==> src/rtl/uart_word_receiver_if.sv <==
// Word hand-off bundle between the UART word receiver and its consumer.
// The master drives the word and its valid flag. The slave drives ready.
interface uart_word_receiver_if;
  logic        word_valid;
  logic        word_ready;
  logic [31:0] word;

  modport master (output word_valid, output word, input word_ready);
  modport slave  (input word_valid, input word, output word_ready);
endinterface

==> src/rtl/uart_word_receiver.sv <==
// 8N1 UART receiver with 16x oversampling. It packs four bytes, little-endian,
// into a 32-bit word offered on a valid/ready port, and keeps sticky error flags.
module uart_word_receiver #(
  parameter int unsigned OVERSAMPLE_DIV = 54,
  parameter int unsigned TIMEOUT_BITS   = 64
) (
  input  logic                        iFpgaClock,
  input  logic                        iCpuReset,
  input  logic                        iUartRx,
  output logic                        oByteValid,
  output logic [7:0]                  oByte,
  uart_word_receiver_if.master        word_bus,
  output logic                        oFramingError,
  output logic                        oOverrun,
  output logic                        oPartialDropped,
  input  logic                        iClearErrors,
  output logic                        oBusy
);
  localparam int unsigned DIV_W    = (OVERSAMPLE_DIV > 1) ? $clog2(OVERSAMPLE_DIV) : 1;
  localparam int unsigned TO_TICKS = TIMEOUT_BITS * 16;
  localparam int unsigned TO_W     = $clog2(TO_TICKS + 1);
  localparam logic [DIV_W-1:0] DIV_LAST = DIV_W'(OVERSAMPLE_DIV - 1);
  localparam logic [TO_W-1:0]  TO_LAST  = TO_W'(TO_TICKS - 1);

  typedef enum logic [2:0] {IDLE, START, DATA, STOP, WAIT_HIGH} state_t;

  state_t            state;
  logic              rx_meta, rxs;
  logic [DIV_W-1:0]  div_cnt;
  logic              tick;
  logic [3:0]        s;
  logic [2:0]        bit_cnt;
  logic [7:0]        shift;
  logic [1:0]        index;
  logic [7:0]        slot0, slot1, slot2;
  logic [TO_W-1:0]   to_cnt;

  assign tick  = (div_cnt == DIV_LAST);
  assign oBusy = (state != IDLE);

  // Synchronizer resets to the idle level so a reset never looks like a start bit.
  always_ff @(posedge iFpgaClock) begin
    if (!iCpuReset) begin
      rx_meta <= 1'b1;
      rxs     <= 1'b1;
      div_cnt <= '0;
    end else begin
      rx_meta <= iUartRx;
      rxs     <= rx_meta;
      div_cnt <= tick ? '0 : div_cnt + DIV_W'(1);
    end
  end

  always_ff @(posedge iFpgaClock) begin
    if (!iCpuReset) begin
      state               <= IDLE;
      s                   <= '0;
      bit_cnt             <= '0;
      shift               <= '0;
      index               <= '0;
      slot0               <= '0;
      slot1               <= '0;
      slot2               <= '0;
      to_cnt              <= '0;
      oByteValid          <= 1'b0;
      oByte               <= '0;
      word_bus.word_valid <= 1'b0;
      word_bus.word       <= '0;
      oFramingError       <= 1'b0;
      oOverrun            <= 1'b0;
      oPartialDropped     <= 1'b0;
    end else begin
      oByteValid <= 1'b0;
      // Clear first so that a set event later in this block wins.
      if (iClearErrors) begin
        oFramingError   <= 1'b0;
        oOverrun        <= 1'b0;
        oPartialDropped <= 1'b0;
      end
      if (word_bus.word_valid && word_bus.word_ready)
        word_bus.word_valid <= 1'b0;

      case (state)
        IDLE: if (!rxs) begin
          s     <= '0;
          state <= START;
        end
        START: if (tick) begin
          if (s == 4'd7) begin
            s       <= '0;
            bit_cnt <= '0;
            state   <= rxs ? IDLE : DATA;
          end else begin
            s <= s + 4'd1;
          end
        end
        DATA: if (tick) begin
          s <= s + 4'd1;
          if (s == 4'd15) begin
            shift   <= {rxs, shift[7:1]};
            bit_cnt <= bit_cnt + 3'd1;
            if (bit_cnt == 3'd7) state <= STOP;
          end
        end
        STOP: if (tick) begin
          s <= s + 4'd1;
          if (s == 4'd15) begin
            if (rxs) begin
              oByte      <= shift;
              oByteValid <= 1'b1;
              index      <= index + 2'd1;
              case (index)
                2'd0: slot0 <= shift;
                2'd1: slot1 <= shift;
                2'd2: slot2 <= shift;
                default: begin
                  if (!word_bus.word_valid || word_bus.word_ready) begin
                    word_bus.word       <= {shift, slot2, slot1, slot0};
                    word_bus.word_valid <= 1'b1;
                  end else begin
                    oOverrun <= 1'b1;
                  end
                end
              endcase
              state <= IDLE;
            end else begin
              oFramingError <= 1'b1;
              state         <= WAIT_HIGH;
            end
          end
        end
        WAIT_HIGH: if (rxs) state <= IDLE;
        default: state <= IDLE;
      endcase

      // Partial-word timeout only runs between frames, so it never competes with a byte accept.
      if (index == 2'd0 || (state == IDLE && !rxs)) begin
        to_cnt <= '0;
      end else if (state == IDLE && tick) begin
        if (to_cnt == TO_LAST) begin
          to_cnt          <= '0;
          index           <= '0;
          slot0           <= '0;
          slot1           <= '0;
          slot2           <= '0;
          oPartialDropped <= 1'b1;
        end else begin
          to_cnt <= to_cnt + TO_W'(1);
        end
      end
    end
  end
endmodule

==> src/flat_wrapper.sv <==
// flat-port wrapper written by rule: the top's interface ports become plain ports
module uart_word_receiver_flat 
#(
  parameter int unsigned OVERSAMPLE_DIV = 54,
  parameter int unsigned TIMEOUT_BITS   = 64
)
  (iFpgaClock, iCpuReset, iUartRx, oByteValid, oByte, oFramingError, oOverrun, oPartialDropped, iClearErrors, oBusy, word_bus_word_valid, word_bus_word, word_bus_word_ready);
  uart_word_receiver_if word_bus_i ();
  input  logic iFpgaClock;
  input  logic iCpuReset;
  input  logic iUartRx;
  output logic oByteValid;
  output logic [7:0] oByte;
  output logic oFramingError;
  output logic oOverrun;
  output logic oPartialDropped;
  input  logic iClearErrors;
  output logic oBusy;
  output wire logic [$bits(word_bus_i.word_valid)-1:0] word_bus_word_valid;
  output wire logic [$bits(word_bus_i.word)-1:0] word_bus_word;
  input wire logic [$bits(word_bus_i.word_ready)-1:0] word_bus_word_ready;
  assign word_bus_word_valid = word_bus_i.word_valid;
  assign word_bus_word = word_bus_i.word;
  assign word_bus_i.word_ready = word_bus_word_ready;
  uart_word_receiver #(.OVERSAMPLE_DIV(OVERSAMPLE_DIV), .TIMEOUT_BITS(TIMEOUT_BITS)) u_core (.iFpgaClock(iFpgaClock), .iCpuReset(iCpuReset), .iUartRx(iUartRx), .oByteValid(oByteValid), .oByte(oByte), .word_bus(word_bus_i), .oFramingError(oFramingError), .oOverrun(oOverrun), .oPartialDropped(oPartialDropped), .iClearErrors(iClearErrors), .oBusy(oBusy));
endmodule
==> config.mk <==
export PLATFORM = ihp-sg13g2
export DESIGN_NAME = uart_word_receiver_flat
export DESIGN_NICKNAME = d
export VERILOG_FILES = /design/src/rtl/uart_word_receiver_if.sv /design/src/rtl/uart_word_receiver.sv /design/src/flat_wrapper.sv
export SDC_FILE = /design/constraint.sdc
export NUM_CORES = 1
export LEC_CHECK = 0
export BUFFER_PORTS_ARGS = -buffer_cell sg13g2_buf_2
export CAP_MARGIN = 30
export CORE_AREA = 25 25 204 207
export CTS_BUF_LIST = sg13g2_buf_2
export DETAILED_ROUTE_END_ITERATION = 6
export DIE_AREA = 0 0 229 232
export GPL_TIMING_DRIVEN = 0
export PLACE_DENSITY = 0.56
export SYNTH_ARGS = -nofsm -noshare
export SYNTH_HDL_FRONTEND = slang
export SYNTH_SLANG_ARGS = --single-unit
==> constraint.sdc <==
create_clock -name iFpgaClock -period 1.5 [get_ports iFpgaClock]
set_input_delay 0.075 -clock iFpgaClock [delete_from_list [all_inputs] [get_ports iFpgaClock]]
set_output_delay 0.075 -clock iFpgaClock [all_outputs]
set_load 0.005 [all_outputs]
Word level (Yosys, flattened, before mapping)
Cells that the tools add are included.
{"block": "op_classes", "muxes": 78, "n_eq_ne": 21, "add_sub_neg": 5, "bitwise_logic": 2, "reduce_logical": 23}
{"cell": "$mux W8", "n": 24}
{"cell": "$mux W3", "n": 14}
{"cell": "$mux W1", "n": 24}
{"cell": "$ne A2 B1 Y1 const B", "n": 9}
{"cell": "$mux W2", "n": 8}
{"cell": "$mux W4", "n": 4}
{"cell": "$pmux W3 S5", "n": 1}
{"cell": "$pmux W4 S3", "n": 1}
{"cell": "$reduce_and A4 Y1", "n": 3}
{"cell": "$add A11 B1 Y11 const B", "n": 1}
{"cell": "$eq A11 B10 Y1 const B", "n": 1}
{"cell": "$mux W11", "n": 1}
{"cell": "$reduce_and A9 Y1", "n": 1}
{"cell": "$add A6 B1 Y6 const B", "n": 1}
{"cell": "$eq A3 B2 Y1 const B", "n": 2}
{"cell": "$eq A3 B3 Y1 const B", "n": 2}
{"cell": "$eq A6 B6 Y1 const B", "n": 1}
{"cell": "$pmux W3 S2", "n": 1}
{"cell": "$reduce_and A6 Y1", "n": 1}
{"cell": "$reduce_bool A3 Y1", "n": 2}
{"cell": "$reduce_or A2 Y1", "n": 3}
{"cell": "$reduce_and A5 Y1", "n": 1}
{"cell": "$add A4 B1 Y4 const B", "n": 1}
{"cell": "$eq A4 B3 Y1 const B", "n": 1}
{"cell": "16 further kinds", "n": 21}
{"block": "totals", "input_bits": 5, "reg_bits": 108, "output_inout_bits": 46, "elab_cells": 148}

Logic depth before layout (Yosys ltp)
Gate-level depths: netlist (run 1).
{"block": "logic_depth", "depth_word": 9, "ltp_mapped": 10, "ltp_nobuf": 5}

Worst setup path before layout (run 1)
Ideal clock, no wire load.
{"block": "synth_timing", "kind": "flip-flop to flip-flop", "startpoint": "register u_core.div_cnt[0]", "endpoint": "register u_core.slot1[6]", "setup_slack_ns": 0.192, "stages_incl_launch_ff": 10, "period_less_slack_ns": 1.308, "arrival_time_ns": 1.187, "setup_ns": 0.121, "n_path_buf": 4, "t_required_ns": 1.379, "path_cell_list": "dfrbpq_1 > buf_8 > nand3_1 > buf_4 > or4_1 > buf_4 > nor4_2 > buf_8 > nand2b_1 > a21oi_2"}
{"block": "synth_via", "elab_chain_cells": 6, "word_cells_on_any_way": 7, "classes_between": "eq/ne: 1; mux: 5; reduce/logical: 1"}
{"element": "from (decl)", "line_no": "uart_word_receiver.sv:29", "text": "logic [DIV_W-1:0] div_cnt;"}
{"element": "from (signal assigned)", "line_no": "uart_word_receiver.sv:50", "text": "div_cnt <= tick ? '0 : div_cnt + DIV_W'(1);"}
{"element": "$eq A6 B6 Y1 *", "line_no": "uart_word_receiver.sv:38", "text": "assign tick = (div_cnt == DIV_LAST);"}
{"element": "$mux W8", "line_no": "uart_word_receiver.sv:105", "text": "STOP: if (tick) begin"}
{"element": "$mux W8", "line_no": "uart_word_receiver.sv:83", "text": "case (state)"}
{"element": "$mux W8", "line_no": "uart_word_receiver.sv:140", "text": "if (to_cnt == TO_LAST) begin"}
{"element": "$mux W8", "line_no": "uart_word_receiver.sv:139", "text": "end else if (state == IDLE && tick) begin"}
{"element": "$mux W8 *", "line_no": "uart_word_receiver.sv:137", "text": "if (index == 2'd0 || (state == IDLE && !rxs)) begin"}
{"element": "to (signal assigned)", "line_no": "uart_word_receiver.sv:114", "text": "2'd1: slot1 <= shift;"}
{"element": "to (decl)", "line_no": "uart_word_receiver.sv:35", "text": "logic [7:0] slot0, slot1, slot2;"}
Every way passes the cells marked *; elsewhere a longest branch is shown, timed or not.
A chain may end at the register's enable or synchronous reset.

Worst setup path in the final report (run 1)
{"block": "layout_timing", "startpoint": "register u_core.div_cnt[0]", "endpoint": "register u_core.slot1[5]"}
The elaborated chain is that of the path after synthesis.

==> results of run 1 <==
[flip-flops by register name (all words and copies together), names as in the netlist, 3 cells and up]
| name | flops |
|---|---|
| u_core.div_cnt | 6 |
| u_core.word_bus.word | 32 |
| u_core.state | 3 |
| u_core.slot1 | 8 |
| u_core.s | 4 |
| u_core.oByte | 8 |
| u_core.to_cnt | 11 |
| u_core.slot0 | 8 |
| u_core.slot2 | 8 |
| u_core.bit_cnt | 3 |
| u_core.shift | 8 |
[worst min-delay path: cells and delay by family]
| family | cells | cell delay (ns) |
|---|---|---|
| buffers and inverters | 2 | 0.41 |
| and+or+nand+nor | 1 | 0.06 |
[cell usage in the layout, fill, tap and decap left out, types with 6 or more instances in the layout]
cell type | synthesis | final
a21oi_2 | 8 | 24
and2_1 | 14 | 14
xor2_1 | 10 | 10
buf_2 | 6 | 76
buf_8 | 6 | 20
nor4_1 | 9 | 6
mux2_1 | 12 | 12
o21ai_1 | 17 | 17
nor4_2 | 3 | 6
buf_1 | 24 | 58
a21oi_1 | 69 | 53
nand3_1 | 17 | 17
inv_1 | 11 | 15
nand4_1 | 9 | 9
xnor2_1 | 6 | 6
nand2_1 | 84 | 71
tiehi | 1 | 108
nor2_1 | 25 | 23
buf_4 | 12 | 11
nand2b_1 | 55 | 54
nand2_2 | 9 | 22
dfrbpq_1 | 108 | 105
[synthesized netlist by cell type]
cell	count
dfrbpq_1	108
nand2_1	84
a21oi_1	69
nand2b_1	55
nor2_1	25
buf_1	24
nand3_1	17
o21ai_1	17
and2_1	14
buf_4	12
mux2_1	12
inv_1	11
xor2_1	10
nand2_2	9
nand4_1	9
nor4_1	9
a21oi_2	8
buf_2	6
buf_8	6
nor3_1	6
xnor2_1	6
nor2b_1	3
nor4_2	3
or3_1	3
or4_1	3
a21o_1	2
and3_1	2
and4_1	2
nor2b_2	1
or2_1	1
tiehi	1
[power by group through the flow]
stage               Clock [uW]  Sequential [uW]  Combinational (uW)
floorplan                    0             3940                87.0
global placement             0             3940                 114
detailed placement           0             3940                 123
CTS                        891             3840                 149
global route               990             3830                 170
finish                     846             3850                 150
[layer usage]
metal / vias up / wire [um] / part of all wire, % / global-route usage, %
Metal1: 2226 / - / - / -
Metal2: 1781 / 10300 / 56 / 11.6
Metal3: 28 / 8080 / 44 / 7.84
Metal4: 0 / 156 / 0.84 / 0
Metal5: - / 0 / 0 / 0
[layout make-up]
class	count	area [um^2]
fillers	2032	19800
flip-flops and latches	108	5300
multi-input cells	370	3730
repair buffers	111	1280
tie cells	108	784
plain buffers	46	595
clock buffers	17	154
inverters	11	59.9
clock inverters	4	21.8
[stage by stage]
step	power, uW	util (%)	setup TNS [ns]	setup WS, ns	hold WS [ns]
after floorplan	4030	-	0	0.192	0.172
after global placement	4060	33.6	-5.64	-0.141	0.236
after detailed placement	4070	34.3	-25.54	-0.624	0.247
after CTS	4880	36.4	0	0.000342	0.206
after global routing	4990	37.6	-1.47	-0.0655	0.176
final	4850	37.6	0	0.0262	0.237
[cells by family (layout without fill, tap and decap cells)]
family / count (synthesis) / in the layout / share of synthesized area (%)
buffers and inverters: 59 / 189 / 6.40
multiplexers: 12 / 12 / 2.31
AND/OR/NAND/NOR: 246 / 246 / 23.0
flip-flops: 108 / 108 / 56.0
XOR/XNOR: 16 / 16 / 2.46
other: 1 / 108 / 0.0768
AO/OA/AOI/OAI: 96 / 96 / 9.76
[worst min path at each step]
stage          depth (start not counted)     from              to  slack (ns)
6_report                               3  iUartRx  u_core.rx_meta        0.24
3_3_place_gp                           2  iUartRx  u_core.rx_meta        0.24
5_1_grt                                3  iUartRx  u_core.rx_meta        0.18
3_5_place_dp                           2  iUartRx  u_core.rx_meta        0.25
4_1_cts                                3  iUartRx  u_core.rx_meta        0.21
2_1_floorplan                          1  iUartRx  u_core.rx_meta        0.17
[what timing repair did]
| action | in CTS | in global routing |
|---|---|---|
| setup buffers | 21 | 11 |
| hold buffers | 4 | 0 |
| pin swaps | 10 | 20 |
| endpoints found under the setup margin | 80 | 82 |
| endpoints found under the hold margin | 7 | 0 |
| resized for setup | 54 | 48 |
==> metrics.txt, run 1 <==
status complete, but fails checks; failing checks fanout limit; Worst-Margin Slew 0.280 ns; CTS tree done; flops & latches, synth 108; post-placement cell area 0.0109 mm^2; final hold vios 0; CP Max Fanout 8; Worst-Skew Late Latency 0.37 ns; HP Class in2reg; ratio of cells with drive above 1 in the final layout 22.2%; Slew Viols, Final 0; antenna viol nets, final 0; die area 0.0531 mm^2; Clk pin slew, worst setup/hold paths 0.09 ns; RSZ-0062 raised after global routing yes; r2r setup slk 0.03 ns; Total Routing Usage GR 4.77%; Yosys top cell area share 56.0%; vias in the first global route 4263; FF-to-FF Start u_core.div_cnt[0]; ranking of synthesized cells by area dfrbpq_1 (56%), a21oi_1 (6.6%), nand2_1 (6.5%); # nets final 778; routed wire length 18600 um; Die Ht 232 um; Num CTS Buffers 17; clk buf depth 2; I/O Buffers 49; # DRC 0; cell area after layout 0.0119 mm^2; Clock Skews 0.0177 ns; cell family with the largest share of critical-path delay buffers and inverters; non-filler cells, final 775; mapped cell area 0.00944 mm^2; antenna violations before repair 0; CTS Sinks 108; Initial Utilization 29.8%; CP peak stage delay 0.22 ns; gr ovfl total 0; Final Wtd Congestion 0.510; Seq pwr share 79.4%; Sw Share 14.7%; Crit path depth 10; synth unique cells 31; core region area 0.0317 mm^2; power share of the clock group 17.5%; dpl cells 722; crit-path cells buf_8, nand3_1, buf_4, or4_1, buf_4, nor4_2, buf_8, buf_4, nand2_2, a21oi_2; largest net degree at the start of global routing 17; CP max-delay cell or4_1; post-detailed-route wirelength per cell 24.0 um; Worst EP arrival 1.71 ns; largest area contributor in the netlist dfrbpq_1; fmax 679 MHz; combinational share of power 3.1%; sequential area share after synthesis 56.0%; Die X 229 um; crit path capture u_core.slot1[5]; critical path required time 1.74 ns; Int Pwr 4130 uW; first-pass GRT wire length 28700 um; most frequent CP cell buf_4; Setup Viol. Count Final 0; Pre-antenna DRT Iters 4; Tcrit/Tclk final 98.3%; worst r2r path cells 10; initial drt markers 158; Crit. End Element flip-flop; min cycle time layout 1.47 ns; I/O pin count 51; Final HPWL DP 13800 um; n_diodes 0; Area Overhead vs Synth 26.3%; Ys Warns 1; max-fanout violation count 1; row cnt 47; Avg Cell Area, Syn 17.6 um^2; post-synthesis cell count 538; net switching power 712 uW; vias per cell 5.21; H-tree depth 4; reg2reg end u_core.slot1[5]; critical path type reg2reg; P_leak 1.29 uW; Worst Setup Start Kind flip-flop; via count 4035; max cap viols 0; TAP cells 0; Buffers & Inverters on Critical Path 5; Clock Root Buffer buf_2; Slew HR 88.8%; Worst Setup SP u_core.div_cnt[0]; Max IR drop VDD 8330 uV; Cell Pwr Density 406 mW/mm^2
Note: power is estimated with default switching activity, not from simulation.
==> run 2, diff against run 1 <==
ABC_AREA = 1   (was unset)
CORE_AREA = 25 25 205 208   (was 25 25 204 207)
DIE_AREA = 0 0 230 233   (was 0 0 229 232)
GPL_TIMING_DRIVEN = 1   (was 0)
==> run 2 against run 1 <==
Net effect: the flow still finishes with violations (fanout limit); utilization shrank 2.9 points; combinational power grew 24%; clock power shrank 2.8%; sequential share of layout area grew 2.6 points; flip-flop and latch count is the same; sequential power grew 1%; count of clock-buffer cells in the layout is the same; design area shrank 5.3%; die area grew 0.87%.
==> metrics.txt, run 2 <==
status complete, but fails checks; failing checks fanout limit; vias in the first global route 4259 (-0.094%); P_leak 1.36 uW (+5.8%); Largest Register u_core.word_bus.word; post-detailed-route wirelength per cell 20.4 um (-15%); initial drt markers 161 (+1.9%); ratio of cells with drive above 1 in the final layout 21.0% (-1.1 points); # DRC 0 (unchanged); Worst-Margin Slew 0.235 ns (-0.0446 ns); WL Metal4 147 um (-5.8%); Slew Viols, Final 0 (unchanged); xor-xnor portion of the synthesized cell area 0% (-2.5 points); non-filler cells, final 803 (+3.6%); flops & latches, synth 108 (unchanged); Final Wtd Congestion 0.484 (-5.2%); first-pass GRT wire length 25800 um (-10%); Worst Setup Start Kind flip-flop; Cell Pwr Density 433 mW/mm^2 (+6.7%); min cycle time layout 1.41 ns (-0.0631 ns); Clk pin slew, worst setup/hold paths 0.09 ns (about the same); die area 0.0536 mm^2 (+0.87%); CP Max Fanout 8 (unchanged); Simple-Gate Fraction of Synth Area 30.1% (+7.1 points); TAP cells 0 (unchanged); Die Ht 233 um (+0.43%); synth unique cells 26 (-16%); Avg Cell Area, Syn 16.2 um^2 (-7.6%); largest area contributor in the netlist dfrbpq_1; I/O Buffers 50 (+2.0%); most common cell after layout, fill and taps aside tiehi; hold depth 3 (unchanged); Setup Viol. Count Final 0 (unchanged); Worst-Skew Late Latency 0.36 ns (about the same); setup TNS 0 ns (unchanged); Tcrit/Tclk final 94.0% (-4.2 points); max-fanout violation count 1 (unchanged); I/O pin count 51 (unchanged); Yosys top cell area share 55.5% (-0.53 points); count leader, synth dfrbpq_1; CTS tree done; Crit. End Element flip-flop; multi-input logic area 0.00355 mm^2 (-4.9%); vias per cell 4.95 (-4.9%); top routing layer in use Metal5; Ys Warns 1 (unchanged); Clock Skews 0.0130 ns (-0.00475 ns); Pre-antenna DRT Iters 4 (unchanged); critical path required time 1.77 ns (+0.03 ns); commonest cells in the netlist dfrbpq_1 (108), nor2_1 (80), inv_1 (68); Slew HR 90.6% (+1.8 points); top flop regs u_core.word_bus.word x32, u_core.to_cnt x11; n_diodes 0 (unchanged); Clock Root Buffer buf_2; antenna viol nets, final 0 (unchanged); sequential area share after synthesis 55.5% (-0.53 points); CP peak stage delay 0.20 ns (-0.02 ns); Area Overhead vs Synth 18.4%; max cap viols 0 (unchanged); largest net degree at the start of global routing 17 (unchanged); mapped cell area 0.00953 mm^2 (+0.96%); post-synthesis compound-gate area fraction 6.89% (-2.9 points); Register Area 0.00531 mm^2 (+0.24%); critical path type reg2reg; final hold vios 0 (unchanged); WL Metal3 8140 um (+0.67%); most frequent cells in the layout tiehi (108), dfrbpq_1 (98), nor2_1 (78), buf_2 (76), inv_1 (72); Final Power 4890 uW (+1.0%); Die X 230 um (+0.44%); Final HPWL DP 12800 um (-7.1%); post-synthesis cell count 588 (+9.3%); antenna violations before repair 0 (unchanged); gr ovfl total 0 (unchanged); Total Routing Usage GR 4.21% (-0.56 points); Max IR drop VDD 3390 uV (-59%); Worst EP arrival 1.68 ns (-0.03 ns); H-tree depth 4 (unchanged); largest family of logic cells by synthesized area simple AND/OR/NAND/NOR gates; Top FF cell, synth dfrbpq_1; fmax 709 MHz (+4.5%); ranking of synthesized cells by area dfrbpq_1 (55%), nor2_1 (6.1%), nand2b_2 (4.6%); via count 3974 (-1.5%); dpl cells 774 (+7.2%); clk buf depth 2 (unchanged); row cnt 48 (+2.1%); # nets final 806 (+3.6%); worst r2r path cells 14 (+4); mux cell area share after synthesis 0% (-2.3 points); Fillers 2183 (+7.4%); Num CTS Buffers 17 (unchanged); routed wire length 16400 um (-12%); Initial Utilization 29.3% (-0.50 points); Metal2 WL 8070 um (-22%); HP Class in2reg; CTS Sinks 108 (unchanged); crit-path cells inv_2, nand2_2, nor2_2, nand2_2, nor2_2, nand3_1, nor3_2, buf_8, buf_8, buf_16, buf_1, nand3_1, nand2_1, nor2b_2; core region area 0.0326 mm^2 (+2.7%); CP max-delay cell dfrbpq_2; max FFs per register 32 (unchanged)
==> run 2: metrics by stage <==
stage | hold slack (ns) | setup slack [ns] | instance area, um^2 | utilization, %
2_1_floorplan | 0.172 | 0.170 | 10300 | -
3_3_place_gp | 0.250 | 0.122 | 10900 | 33.5
3_5_place_dp | 0.248 | -0.0466 | 10900 | 33.5
4_1_cts | 0.215 | 0.00341 | 11200 | 34.3
5_1_grt | 0.186 | -0.0295 | 11300 | 34.7
6_report | 0.240 | 0.0893 | 11300 | 34.7
==> run 2: path summary, 6_finish.rpt <==
kind	slack [ns]	to	start
setup / recovery	0.09	u_core.word_bus.word[30]	u_core.div_cnt[3]
hold reg to reg	0.28	u_core.rxs	u_core.rx_meta
setup reg to reg	0.09	u_core.word_bus.word[30]	u_core.div_cnt[3]
hold / removal	0.24	u_core.rx_meta	iUartRx
==> run 2: cell type report <==
class,instances,area share (%)
multi-input cells,382,31.4
inverters,71,3.50
tie cells,108,6.94
flip-flops and latches,108,47.0
clock inverters,4,0.193
repair buffers,113,9.58
clock buffers,17,1.37
==> run 2: cell families (layout without fill, tap and decap cells) <==
family / count (synthesis) / count (layout)
AOI/OAI and AO/OA: 72 / 72
DFF: 108 / 108
other: 1 / 108
and+or+nand+nor: 310 / 310
buffers and inverters: 97 / 205
==> run 2: layer usage <==
metal   vias to the layer above  global-route usage, %
Metal2                     1669                   8.95
Metal1                     2266                      -
Metal5                        -                      0
Metal4                        2                      0
Metal3                       37                   7.94
==> run 2: repair_timing <==
| item | 4_1_cts | 5_1_grt |
|---|---|---|
| hold endpoints to repair | 5 | 0 |
| pin swaps | 0 | 6 |
| setup buffers | 0 | 4 |
| gates resized for setup | 1 | 25 |
| hold buffers | 4 | 0 |
| setup endpoints to repair | 9 | 48 |
| cloned | 0 | 0 |
==> run 2: critical path: cells and delay by family, from the launching register on <==
| family | cells | cell delay [ns] |
|---|---|---|
| and+or+nand+nor | 9 | 0.75 |
| buffers and inverters | 5 | 0.36 |
| DFF | 1 | 0.20 |
==> run 2: report_power, final <==
| part | internal (uW) | switching [uW] | total, uW |
|---|---|---|---|
| Combinational | 54.7 | 131 | 186 |
| Clock | 231 | 590 | 822 |
| Sequential | 3870 | 14.8 | 3890 |
| Total | 4160 | 736 | 4890 |
==> run 3, diff against run 2 <==
CORE_AREA = 25 25 165 168   (was 25 25 205 208)
DIE_AREA = 0 0 190 193   (was 0 0 230 233)
PLACE_DENSITY = 0.8   (was 0.56)
==> run 3 against run 2 <==
Net effect: the run still ends with fanout limit unresolved; cell count stayed put; hold slack worse by 0.18 ns; critical path depth is 1 lower; flip-flop and latch count stayed put.
==> metrics.txt, run 3 (synthesized netlist as in run 2, its figures left out) <==
status complete, but fails checks; failing checks fanout limit; WL Metal4 722 um (+390%); Clock Skews 0.0149 ns (+0.00187 ns); most common cell after layout, fill and taps aside tiehi; post-placement cell area 0.0109 mm^2 (-0.57%); initial drt markers 260 (+61%); I/O pin count 51 (unchanged); Crit. End Element flip-flop; min cycle time layout 1.44 ns (+0.0300 ns); Fillers 1040 (-52%); Max IR drop VDD 6320 uV (+86%); Worst-Margin Slew 0.249 ns (+0.0134 ns); Final Util 57.8% (+23 points); first-pass GRT wire length 26700 um (+3.4%); ratio of cells with drive above 1 in the final layout 21.9% (+0.87 points); fmax 694 MHz (-2.1%); P_leak 0.567 uW (-58%); cell area after layout 0.0112 mm^2 (-0.40%); Metal2 WL 9400 um (+17%); HP Class in2reg; CTS Sinks 108 (unchanged); clk buf depth 2 (unchanged); Worst EP arrival 1.66 ns (-0.02 ns); Pre-antenna DRT Iters 5 (+1); max cap viols 0 (unchanged); Die Ht 193 um (-17%); final hold vios 0 (unchanged); Cell Pwr Density 435 mW/mm^2 (+0.33%); Final Wtd Congestion 0.510 (+5.3%); TAP cells 0 (unchanged); Initial Utilization 49.0% (+20 points); critical path required time 1.72 ns (-0.05 ns); Clock Root Buffer buf_2; Worst Setup Start Kind flip-flop; CP Max Fanout 7 (-1); Num CTS Buffers 17 (unchanged); top flop regs u_core.word_bus.word x32, u_core.to_cnt x11; critical path type reg2reg; Die X 190 um (-17%); Clk pin slew, worst setup/hold paths 0.09 ns (about the same); # nets final 806 (unchanged); crit-path cells inv_2, nand2_1, nor2_2, nand2_2, nor2_2, nand3_1, buf_2, nor3_2, nand2_2, buf_4, buf_4, nand2b_2, nor2b_2; core region area 0.0195 mm^2 (-40%); Area Overhead vs Synth 17.9%; I/O Buffers 50 (unchanged); largest net degree at the start of global routing 17 (unchanged); H-tree depth 4 (unchanged); Slew Viols, Final 0 (unchanged); CTS tree done; Setup Viol. Count Final 0 (unchanged); RSZ-0062 raised after global routing yes; Total Routing Usage GR 6.29% (+2.1 points); via count 4286 (+7.9%); vias in the first global route 4289 (+0.70%); Worst-Skew Late Latency 0.34 ns (-0.02 ns); CP peak stage delay 0.21 ns (about the same); post-detailed-route wirelength per cell 21.2 um (+3.9%); setup TNS 0 ns (unchanged); gr ovfl total 0 (unchanged); CP max-delay cell dfrbpq_2; Slew HR 90.1% (-0.54 points); n_diodes 0 (unchanged); max FFs per register 32 (unchanged); row cnt 37 (-23%); WL Metal3 6860 um (-16%); Final HPWL DP 13300 um (+3.8%); antenna violations before repair 0 (unchanged); # DRC 0 (unchanged); routed wire length 17000 um (+3.9%); vias per cell 5.34 (+7.9%); Largest Register u_core.word_bus.word; antenna viol nets, final 0 (unchanged); die area 0.0367 mm^2 (-32%); max-fanout violation count 1 (unchanged); most frequent cells in the layout tiehi (108), dfrbpq_1 (98), buf_2 (79), nor2_1 (78), inv_1 (71); Tcrit/Tclk final 96.0% (+2.0 points)
[run 3: area by class of cell]
cell class	instances	area, um^2	area share [%]
tie cells	108	784	6.97
multi-input cells	382	3550	31.6
inverters	71	397	3.53
clock inverters	4	21.8	0.194
repair buffers	113	1030	9.12
flip-flops and latches	108	5310	47.2
clock buffers	17	154	1.37
[run 3: worst max-delay path, delay by kind of cell (launching register included)]
family	cells	cell delay, ns
and+or+nand+nor	9	0.72
buffers and inverters	4	0.38
DFF	1	0.21
[run 3: final timing paths]
kind                     start                        to  slack [ns]  depth (start not counted)
min                  iCpuReset   u_core.word_bus.word[1]        0.06                          4
max reg2reg  u_core.div_cnt[3]  u_core.word_bus.word[28]        0.06                         13
min reg2reg  u_core.div_cnt[0]         u_core.div_cnt[0]        0.28                          1
max          u_core.div_cnt[3]  u_core.word_bus.word[28]        0.06                         13
[run 3: per-stage QoR]
| stage | total power (uW) | instances | setup slack [ns] | hold slack [ns] |
|---|---|---|---|---|
| after floorplan | 4100 | 695 | 0.170 | 0.172 |
| after global placement | 4140 | 768 | 0.0341 | 0.238 |
| after detailed placement | 4150 | 769 | -0.0672 | 0.247 |
| after CTS | 4910 | 796 | 0.00631 | 0.0462 |
| after global routing | 5040 | 803 | -0.0556 | 0.0214 |
| final | 4890 | 803 | 0.0594 | 0.0635 |
[run 3: timing repair]
item / 4_1_cts / 5_1_grt
endpoints found under the hold margin: 4 / 0
setup buffers: 3 / 7
gates cloned: 0 / 0
gates resized for setup: 7 / 25
setup endpoints to repair: 42 / 62
hold buffers: 3 / 0
pin swaps: 3 / 3
[run 3: metal layers]
layer	GRT usage [%]	part of all wire (%)
Metal3	9.24	40
Metal2	16.8	55
Metal5	0	0.047
Metal4	0.0741	4.2
[run 3: power by group]
part           switching, uW  internal (uW)
registers               17.3           3870
logic                    140           55.4
clock network            576            231
total                    733           4160
